[config.mk]
export PLATFORM = asap7
export DESIGN_NAME = fetch_controller_flat
export DESIGN_NICKNAME = d
export VERILOG_FILES = /design/src/rtl/fetch_controller_if.sv /design/src/rtl/fetch_controller.sv /design/src/flat_wrapper.sv
export SDC_FILE = /design/constraint.sdc
export NUM_CORES = 1
export LEC_CHECK = 0
export ABC_AREA = 1
export BUFFER_PORTS_ARGS = -buffer_cell BUFx2_ASAP7_75t_R
export CAP_MARGIN = 0
export CORE_AREA = 1 1 9 9.2
export CORNER = BC
export DETAILED_ROUTE_END_ITERATION = 8
export DIE_AREA = 0 0 10 10.2
export GPL_TIMING_DRIVEN = 0
export PLACE_DENSITY = 0.79
export SLEW_MARGIN = 20
export SYNTH_ARGS = -nofsm -noshare
export SYNTH_HDL_FRONTEND = slang
export SYNTH_SLANG_ARGS = --single-unit
export TNS_END_PERCENT = 10
[constraint.sdc]
# times in ps, capacitances in fF
create_clock -name Clk -period 180 [get_ports Clk]
set_input_delay 54 -clock Clk [delete_from_list [all_inputs] [get_ports Clk]]
set_output_delay 54 -clock Clk [all_outputs]
set_load 1 [all_outputs]
[src/rtl/fetch_controller_if.sv]
// Instruction-memory read channel between the fetch controller and memory.
interface fetch_controller_if #(
  parameter int DataWidth = 16
);
  logic                 MemReq;
  logic [DataWidth-1:0] MemAddr;
  logic                 MemAck;
  logic [DataWidth-1:0] MemData;

  modport master (output MemReq, MemAddr, input MemAck, MemData);
  modport slave  (input MemReq, MemAddr, output MemAck, MemData);
endinterface

[src/rtl/fetch_controller.sv]
// Instruction fetch sequencer: FETCH -> EXEC -> UPDATE loop with fetch timeout,
// halt handling and PC load/increment strobes.
module fetch_controller #(
  parameter int DataWidth     = 16,
  parameter int WordByteSize  = 2,
  parameter int TimeoutCycles = 15
) (
  input  logic                 Clk,
  input  logic                 Reset,
  input  logic                 Run,
  input  logic                 Halt,
  input  logic [DataWidth-1:0] PCIn,
  input  logic                 ExecDone,
  input  logic                 BranchTaken,
  input  logic [DataWidth-1:0] BranchTarget,
  fetch_controller_if.master   mem,
  output logic                 PC_LD,
  output logic                 PC_INC,
  output logic [DataWidth-1:0] PC_DIn,
  output logic [DataWidth-1:0] IR,
  output logic                 IRValid,
  output logic                 Halted,
  output logic                 Fault,
  output logic [2:0]           State
);

  localparam logic [2:0] ST_IDLE   = 3'd0;
  localparam logic [2:0] ST_FETCH  = 3'd1;
  localparam logic [2:0] ST_EXEC   = 3'd2;
  localparam logic [2:0] ST_UPDATE = 3'd3;
  localparam logic [2:0] ST_HALTED = 3'd4;
  localparam logic [2:0] ST_FAULT  = 3'd5;

  localparam int CntWidth = $clog2(TimeoutCycles + 1);
  localparam logic [CntWidth-1:0]  TimeoutLimit = CntWidth'(TimeoutCycles);
  // Clears the byte-offset bits so branch targets land on a word boundary.
  localparam logic [DataWidth-1:0] AlignMask = ~DataWidth'(WordByteSize - 1);

  logic [2:0]           state_q, state_d;
  logic [CntWidth-1:0]  wait_cnt_q, wait_cnt_d;
  logic [DataWidth-1:0] ir_q, ir_d;
  logic [DataWidth-1:0] pc_din_q, pc_din_d;
  logic                 branch_q, branch_d;

  always_comb begin
    state_d    = state_q;
    wait_cnt_d = wait_cnt_q;
    ir_d       = ir_q;
    pc_din_d   = pc_din_q;
    branch_d   = branch_q;
    case (state_q)
      ST_IDLE: if (Run) state_d = ST_FETCH;
      ST_FETCH: begin
        // An ack in the timeout cycle still completes the fetch.
        if (mem.MemAck) begin
          ir_d       = mem.MemData;
          wait_cnt_d = '0;
          state_d    = ST_EXEC;
        end else begin
          wait_cnt_d = wait_cnt_q + 1'b1;
          if (wait_cnt_d == TimeoutLimit) state_d = ST_FAULT;
        end
      end
      ST_EXEC: begin
        if (ExecDone) begin
          if (Halt) begin
            state_d = ST_HALTED;
          end else begin
            state_d  = ST_UPDATE;
            branch_d = BranchTaken;
            pc_din_d = BranchTarget & AlignMask;
          end
        end
      end
      ST_UPDATE: state_d = Run ? ST_FETCH : ST_IDLE;
      ST_HALTED: state_d = ST_HALTED;
      ST_FAULT:  state_d = ST_FAULT;
      default:   state_d = ST_IDLE;
    endcase
  end

  always_ff @(posedge Clk) begin
    if (Reset) begin
      state_q    <= ST_IDLE;
      wait_cnt_q <= '0;
      ir_q       <= '0;
      pc_din_q   <= '0;
      branch_q   <= 1'b0;
    end else begin
      state_q    <= state_d;
      wait_cnt_q <= wait_cnt_d;
      ir_q       <= ir_d;
      pc_din_q   <= pc_din_d;
      branch_q   <= branch_d;
    end
  end

  assign mem.MemReq  = (state_q == ST_FETCH);
  assign mem.MemAddr = PCIn;
  assign PC_LD       = !((state_q == ST_UPDATE) && branch_q);
  assign PC_INC      = (state_q == ST_UPDATE) && !branch_q;
  assign PC_DIn      = pc_din_q;
  assign IR          = ir_q;
  assign IRValid     = (state_q == ST_EXEC);
  assign Halted      = (state_q == ST_HALTED);
  assign Fault       = (state_q == ST_FAULT);
  assign State       = state_q;

endmodule

[src/flat_wrapper.sv]
// flat-port wrapper written by rule: the top's interface ports become plain ports
module fetch_controller_flat 
#(
  parameter int DataWidth     = 16,
  parameter int WordByteSize  = 2,
  parameter int TimeoutCycles = 15
)
  (Clk, Reset, Run, Halt, PCIn, ExecDone, BranchTaken, BranchTarget, PC_LD, PC_INC, PC_DIn, IR, IRValid, Halted, Fault, State, mem_MemReq, mem_MemAddr, mem_MemAck, mem_MemData);
  fetch_controller_if #(.DataWidth(DataWidth)) mem_i ();
  input  logic Clk;
  input  logic Reset;
  input  logic Run;
  input  logic Halt;
  input  logic [DataWidth-1:0] PCIn;
  input  logic ExecDone;
  input  logic BranchTaken;
  input  logic [DataWidth-1:0] BranchTarget;
  output logic PC_LD;
  output logic PC_INC;
  output logic [DataWidth-1:0] PC_DIn;
  output logic [DataWidth-1:0] IR;
  output logic IRValid;
  output logic Halted;
  output logic Fault;
  output logic [2:0] State;
  output wire logic [$bits(mem_i.MemReq)-1:0] mem_MemReq;
  output wire logic [$bits(mem_i.MemAddr)-1:0] mem_MemAddr;
  input wire logic [$bits(mem_i.MemAck)-1:0] mem_MemAck;
  input wire logic [$bits(mem_i.MemData)-1:0] mem_MemData;
  assign mem_MemReq = mem_i.MemReq;
  assign mem_MemAddr = mem_i.MemAddr;
  assign mem_i.MemAck = mem_MemAck;
  assign mem_i.MemData = mem_MemData;
  fetch_controller #(.DataWidth(DataWidth), .WordByteSize(WordByteSize), .TimeoutCycles(TimeoutCycles)) u_core (.Clk(Clk), .Reset(Reset), .Run(Run), .Halt(Halt), .PCIn(PCIn), .ExecDone(ExecDone), .BranchTaken(BranchTaken), .BranchTarget(BranchTarget), .mem(mem_i), .PC_LD(PC_LD), .PC_INC(PC_INC), .PC_DIn(PC_DIn), .IR(IR), .IRValid(IRValid), .Halted(Halted), .Fault(Fault), .State(State));
endmodule
# Word level (Yosys, flattened, before mapping)

Index checks and enable logic that the tools add are counted.

Bits in registers: 39
Latch bits: 0
Memory bits (writable): 0
Bits in read-only memories: 0
Bits of input ports: 55
Output and inout bits: 57
Logic and storage cells: 32
Memories: 0

Add/subtract/negate cells: 1
$mul: 0
Div/mod/pow operators: 0
Magnitude comparators: 0
Equal/unequal tests: 9
Shifts and indexed selects: 0
Muxes and demuxes: 8
Bitwise operators: 1
Reductions and logical operators: 8

Operators by type and width:

| cell                                                                     | number |
|---|---|
| 3-bit one-hot mux with 6 select lines                                    | 1 |
| 3-bit 2-to-1 mux                                                         | 5 |
| 3-bit by 2-bit == test with 1-bit output (second input constant)         | 2 |
| 3-bit == test (second input constant)                                    | 2 |
| 3-bit AND reduction                                                      | 2 |
| 4-bit by 1-bit adder with 4-bit output (second input constant)           | 1 |
| 4-bit == test (second input constant)                                    | 1 |
| 4-bit 2-to-1 mux                                                         | 1 |
| 2-bit inequality test (second input constant)                            | 2 |
| 3-bit by 1-bit == test with 1-bit output (second input constant)         | 1 |
| 3-bit zero test                                                          | 1 |
| 3-bit by 1-bit inequality test with 1-bit output (second input constant) | 1 |
| 1-bit logical AND                                                        | 2 |
| 1-bit zero test                                                          | 2 |
| 2-bit AND reduction                                                      | 1 |
| 1-bit 2-to-1 mux                                                         | 1 |
| 1-bit NOT                                                                | 1 |

# Depth between registers and ports, before layout

Gate-level depths: netlist (run 1).

Word-level depth: 5
Mapped depth: 8
Depth with buffers taken out: 7

# Worst setup path after synthesis (run 1)

No wires, ideal clock.

Path kind: flip-flop to flip-flop
From: reg u_core.state_q[2], in the netlist u_core.State[2]
To: reg u_core.ir_q[15], in the netlist u_core.IR[15]
Library setup time: 15.0 ps
Arrival: 142.7 ps
Data required time: 165.0 ps
Setup slack: 22.3 ps
Cell stages (with the launch flop): 8
Path buffers: 2
Period minus slack after synthesis: 157.7 ps
Path through: DFFHQNx1 > BUFx6f > NAND2x2 > NOR2x2 > NAND2x2 > BUFx6f > OAI21x1 > AOI21x1

Word-level cells in the longest chain between the ends: 2

RTL lines:

| item                                     | RTL line               | RTL |
|---|---|---|
| from (decl)                              | fetch_controller.sv:39 | `logic [2:0] state_q, state_d;` |
| from (signal assigned)                   | fetch_controller.sv:90 | `state_q <= state_d;` |
| 3-bit by 1-bit == test with 1-bit output | -                      |  |
| named net mem_MemReq                     | flat_wrapper.sv:26     | `output wire logic [$bits(mem_i.MemReq)-1:0] mem_MemReq;` |
| 2-bit AND reduction (no source line)     | -                      |  |
| to (signal assigned)                     | fetch_controller.sv:92 | `ir_q <= ir_d;` |
| to (decl)                                | fetch_controller.sv:41 | `logic [DataWidth-1:0] ir_q, ir_d;` |

The timed path passes the listed nets, and every way through them passes these cells.
A chain may end at the register's enable or synchronous reset.

# Worst setup path after layout (run 1)

From: reg u_core.state_q[2], in the netlist u_core.State[2]
To: out PC_INC

Word-level cells in the longest chain between the ends: 2

RTL lines:

| item                                     | RTL line                | RTL |
|---|---|---|
| 3-bit by 2-bit == test with 1-bit output | fetch_controller.sv:101 | `assign PC_INC = (state_q == ST_UPDATE) && !branch_q;` |
| 1-bit logical AND                        | fetch_controller.sv:101 |  |
| to (decl)                                | flat_wrapper.sv:19      | `output logic PC_INC;` |

Every way passes these cells.

==> results.cfg, run 1 <==
[clock_tree]
htree_levels = 2
numCtsBuffers = 5
clockBufferDepth = 2
path_clk_slew_ps = 28
clkSinkCount = 39
clk_latency_ps = 39
cts_tree = built
root_buffer = BUFx2

[logic_synthesis]
syn_area_per_cell_um2 = 0.1300
synth_xor_area_share_pct = 0
syn_inst = 222
yosys_warnings = 1
synth_comb_area_leader = compound AO/OA/AOI/OAI gates
synth_cell_types = 26
postSynthNetCount = 277
ys_seq_area_share_pct = 39.39
synthSimpleGateAreaFrac_pct = 15.71
synthesis.area_um2 = 28.87
ys_seq_elements = 39
yosys.area_share.adder_pct = 0
synth_compound_area_share_pct = 28.74

[power_and_ir_drop]
finalPower_uw = 811.4
vdd_drop_max_mv = 4.264
cellPowerDensity_nw_per_um2 = 20640
power.leakage_uw = 0.02352

[critical_path]
cp-end-kind = output port
cp.arrival_ps = 145
critPathKind = flop to output port
cp-start-kind = flop
cp.required_ps = 126
cp_max_fo = 5

[final_layout]
register_area_um2 = 11.37
layout-drive-gt1-share_pct = 45.95
antennaDiodeCount = 0
fillerInstances = 365
multi_input_area_um2 = 12.89
nets = 387
finish.utilization_pct = 61.16
area_delta_synth_final_pct = 36.21

[global_routing]
grt_max_degree = 13
grt_overflow = 0
grt_pass1_wl_um = 935
grt_pass1_vias = 2225
global_route.usage.total_pct = 7.204

[sta]
slew_headroom_pct = 85.81
finalCriticalPeriod_ps = 199.0
layout_setup_ws_ps = -18.97
setup_viol = 6
skew_ps = 3.279
worst_pin_slew_ps = 45.41
hold_viol_final = 0
rsz0062_at_grt = true
fmax_mhz = 5026
post-route-period-util_pct = 110.5
drv_slew = 0

[min_path]
hold_path.class = input pin to flop

[placed_design]
gp_congestion = 0.5107
dp_hpwl_um = 471.2
port_buffers = 93

[floorplanning]
die_x_um = 10
initial_core_util_pct = 44.90
pin_count = 112
core.rowCount = 30
dieArea_um2 = 102.0
coreArea_um2 = 64.30
die_h_um = 10.20

[detailed_routing]
wire_per_inst_um = 1.466
ant_nets = 0
drt_iter0_drc = 20
vias = 2134
wl_um = 576
drc = 0
vias_per_cell = 5.430
drtPass1Iterations = 2

[outcome]
status = finished with violations
violations = negative setup slack

[flow_run]
drv_cap = 0
worst max-delay path, cell delays in order (launching register included):
cell,delay (ps)
DFFHQNx1,42
BUFx6f,17
INVx5,7
NOR2x2,8
AND3x1,17
BUFx3,13
Yosys cell counts (all sizes together):
cell type  count  area (um2)
TIELO          1     0.04374
AO21           1     0.08748
NOR3           3      0.4811
BUF           29       2.697
DFFHQN        39       11.37
OAI21         32       3.732
AND3           6      0.5249
NAND3          4      0.9040
AOI21         35       4.082
AOI211         1      0.1750
OA21           1      0.1021
OA211          1      0.1166
OR4            2      0.2041
NOR2          11       1.021
AND2           1      0.1458
NAND2         13       1.254
INV           42       1.925
kinds of logic after synthesis:
family / count (synthesis)
compound gates: 71
buf+inv: 71
simple gates: 40
flops: 39
other cells: 1
flip-flops by register name, summed over array words and instances (netlist names):
signal,cells
u_core.State,3
u_core.branch_q,1
u_core.IR,16
u_core.wait_cnt_q,4
u_core.PC_DIn,15
metrics by stage:
stage                     cells  TNS, ps  setup WS [ps]  area (um2)  hold slack (ps)
after global placement      375        0          4.810       37.40            35.89
after detailed placement    375        0          4.814       37.40            36.14
final                       393   -99.40         -18.97       39.32            23.89
after floorplan             222        0          22.29       28.87            35.13
after global routing        393   -186.0         -24.62       39.32            22.43
after CTS                   393   -98.71         -19.37       39.18            22.79
metal layers:
layer	global-route usage (%)	wire (um)	vias to the layer above
M7	0	0	-
M2	13.47	190	1028
M1	-	-	900
M5	4.584	65	0
M6	0	0	0
M3	13.29	249	133
M4	4.327	71	73
layout make-up:
cell class                 instances  share of cell area [%]
buffer                            29                   6.934
clock buffer                       6                   1.112
clock inverter                     2                  0.3708
inverter                          42                   5.191
multi-input combinational        111                   32.78
sequential                        39                   28.92
tap                               60                   4.449
tie                                1                  0.1112
timing repair buffer             103                   20.13
repair_timing:
action,CTS,global route
pin swaps,4,5
setup endpoints to repair,8,32
resized for setup,10,7
hold buffers,0,0
setup buffers,10,0
cells in the final DEF (no fill, tap or decap), types with 2 or more instances in the layout:
cell type,Yosys,layout
AND3x1,6,6
AOI21x1,35,35
BUFx2,17,112
BUFx3,3,13
BUFx4,2,2
BUFx6f,6,10
DFFHQNx1,39,39
INVx1,38,38
INVx3,0,3
NAND2x1,11,11
NAND2x2,2,2
NAND3x1,2,2
NAND3x2,2,2
NOR2x1,10,9
NOR2x2,1,2
NOR3x1,3,3
OAI21x1,32,32
OR4x1,2,2
power breakdown:
group	switching [uW]	internal (uW)
combinational	138	125
sequential	17.7	366
clock	113	51.0
total	269	543
worst paths after layout:
kind                                                   start                      endpoint  slack [ps]  cells past startpoint
worst max-delay path            u_core.State[2]$_SDFFE_PP0P_                        PC_INC         -19                      5
worst min-delay path                                   Reset  u_core.State[1]$_SDFFE_PP0P_          24                      2
worst max register to register  u_core.State[2]$_SDFFE_PP0P_    u_core.IR[12]$_SDFFE_PP0P_           5                      8
worst min register to register    u_core.IR[10]$_SDFFE_PP0P_    u_core.IR[10]$_SDFFE_PP0P_          37                      1
Note: power is estimated with default switching activity, not from simulation.
==> run 2: changes to the inputs <==
- CORE_AREA: 1 1 9 9.2 -> 1 1 7.5 10.9
- DIE_AREA: 0 0 10 10.2 -> 0 0 8.5 11.9
- PLACE_DENSITY: 0.79 -> 0.8
==> results.cfg, run 2 (same netlist as run 1, synthesis figures left out) <==
[critical_path]
timing.rr.start = u_core.State[2]$_SDFFE_PP0P_
path_delay_family = flip-flops
cp-end-kind = output port
r2r_cells = 8
path_cells = BUFx6f, INVx6, NOR2x2, AND3x1, BUFx3
regToRegSetupSlack_ps = -0.2
cp.required_ps = 126
slowest_delay_ps = 42
reg2reg_to = u_core.IR[7]$_SDFFE_PP0P_
worst_path_max_delay_cell = DFFHQNx1
cp.arrival_ps = 146
cp_max_fo = 5
crit_buf_inv = 3
critPathKind = flop to output port
cp-start-kind = flop

[floorplanning]
core.rowCount = 36
die_h_um = 11.90
dieArea_um2 = 101.2
coreArea_um2 = 62.46
pin_count = 112
die_x_um = 8.500
initial_core_util_pct = 46.22

[min_path]
hold_depth = 2
hold_end = u_core.State[1]$_SDFFE_PP0P_
hold_path.class = input pin to flop
hold_start = Reset

[flow_run]
drv_cap = 0

[final_layout]
layout-drive-gt1-share_pct = 45.78
fillerInstances = 353
largest_register_ffs = 16
antennaDiodeCount = 0
register_area_um2 = 11.37
nets = 386
area_delta_synth_final_pct = 37.02
multi_input_area_um2 = 12.89
final_design_area_no_fill_um2 = 39.56
final_cell_mix = 114 x BUFx2, 39 x DFFHQNx1, 38 x INVx1
mostFrequentLayoutCell = BUFx2

[clock_tree]
numCtsBuffers = 5
cts_tree = built
htree_levels = 2
clk_latency_ps = 39
root_buffer = BUFx2
clockBufferDepth = 2
clkSinkCount = 39
hold_buffers = 0
path_clk_slew_ps = 26

[detailed_routing]
ant_nets = 0
wire_per_inst_um = 1.465
drt_iter0_drc = 10
vias_per_cell = 5.371
wl_um = 592
vias = 2170
drtPass1Iterations = 2
drc = 0

[sta]
setup_tns_ps = -109.2
rsz0062_at_grt = true
hold_viol_final = 0
skew_ps = 3.524
layout_setup_ws_ps = -19.82
finalCriticalPeriod_ps = 199.8
setup_viol = 8
post-route-period-util_pct = 111.0
slew_headroom_pct = 85.78
drv_slew = 0
fmax_mhz = 5005
worst_pin_slew_ps = 45.50

[power_and_ir_drop]
cellPowerDensity_nw_per_um2 = 21160
power.leakage_uw = 0.02322
vdd_drop_max_mv = 4.431
finalPower_uw = 836.9

[outcome]
status = finished with violations
violations = negative setup slack

[placed_design]
port_buffers = 93
place_area_um2 = 37.75
dp_hpwl_um = 485.6
gp_congestion = 0.5361

[global_routing]
grt_max_degree = 12
grt_pass1_vias = 2302
grt_overflow = 0
global_route.usage.total_pct = 7.535
grt_pass1_wl_um = 952
run 2: cell count changes in the layout (fill, tap and decap cells not counted), sizes merged:
cell,change
BUF,+1
INV,-2
run 2: power by group:
group          leakage (uW)  switching (uW)  internal, uW
logic                0.0163             137           121
registers           0.00640            17.9           366
clock network      0.000533             106          89.0
total                0.0232             261           576
run 2: per-stage QoR:
| step | hold WS (ps) | worst slack [ps] | utilization, % | instances |
|---|---|---|---|---|
| floorplan | 35.13 | 22.29 | - | 222 |
| global placement | 35.92 | 3.750 | 60.43 | 387 |
| detailed placement | 36.16 | 3.854 | 60.43 | 387 |
| CTS | 22.35 | -21.18 | 63.03 | 402 |
| global route | 21.48 | -24.32 | 63.33 | 404 |
| finish | 23.08 | -19.82 | 63.33 | 404 |
run 2: worst reg2reg max path, stage by stage, from the launching register on:
cell and delay [ps]:
DFFHQNx1 41, BUFx6f 19, NAND2x2 17, NOR2x2 12
BUFx3 18, NAND2x2 19, BUFx6f 22, OAI21x1 13
AOI21x1 11
run 2: final cells by class:
| cell class | count | share of cell area [%] |
|---|---|---|
| tie | 1 | 0.1106 |
| buffer | 29 | 6.893 |
| clock buffer | 8 | 1.880 |
| sequential | 39 | 28.75 |
| multi-input combinational | 111 | 32.58 |
| timing repair buffer | 102 | 19.39 |
| tap | 72 | 5.308 |
| inverter | 42 | 5.087 |
run 2: worst max-delay path by stage:
stage / depth (start not counted) / end / startpoint / slack (ps)
2_1_floorplan: 7 / u_core.IR[15]$_SDFFE_PP0P_ / u_core.State[2]$_SDFFE_PP0P_ / 22
3_3_place_gp: 5 / u_core.PC_DIn[5]$_SDFFE_PP0P_ / Reset / 4
3_5_place_dp: 5 / u_core.IR[15]$_SDFFE_PP0P_ / Reset / 4
4_1_cts: 5 / PC_INC / u_core.State[2]$_SDFFE_PP0P_ / -21
5_1_grt: 5 / PC_INC / u_core.State[2]$_SDFFE_PP0P_ / -24
6_report: 5 / PC_INC / u_core.State[2]$_SDFFE_PP0P_ / -20
run 2: routing by layer:
metal | track usage, % | share of wire (%) | wire length, um | vias to the layer above
M5 | 5.189 | 11 | 67 | 0
M6 | 0 | 0 | 0 | 0
M4 | 4.344 | 14 | 82 | 59
M3 | 14.33 | 43 | 257 | 146
M7 | 0 | 0 | 0 | -
M1 | - | - | - | 898
M2 | 13.58 | 31 | 183 | 1067
run 2: what timing repair did:
item / in CTS / in global routing
pin swaps: 4 / 2
gates cloned: 0 / 0
setup buffers: 7 / 2
endpoints found under the setup margin: 8 / 27
gates resized for setup: 10 / 1
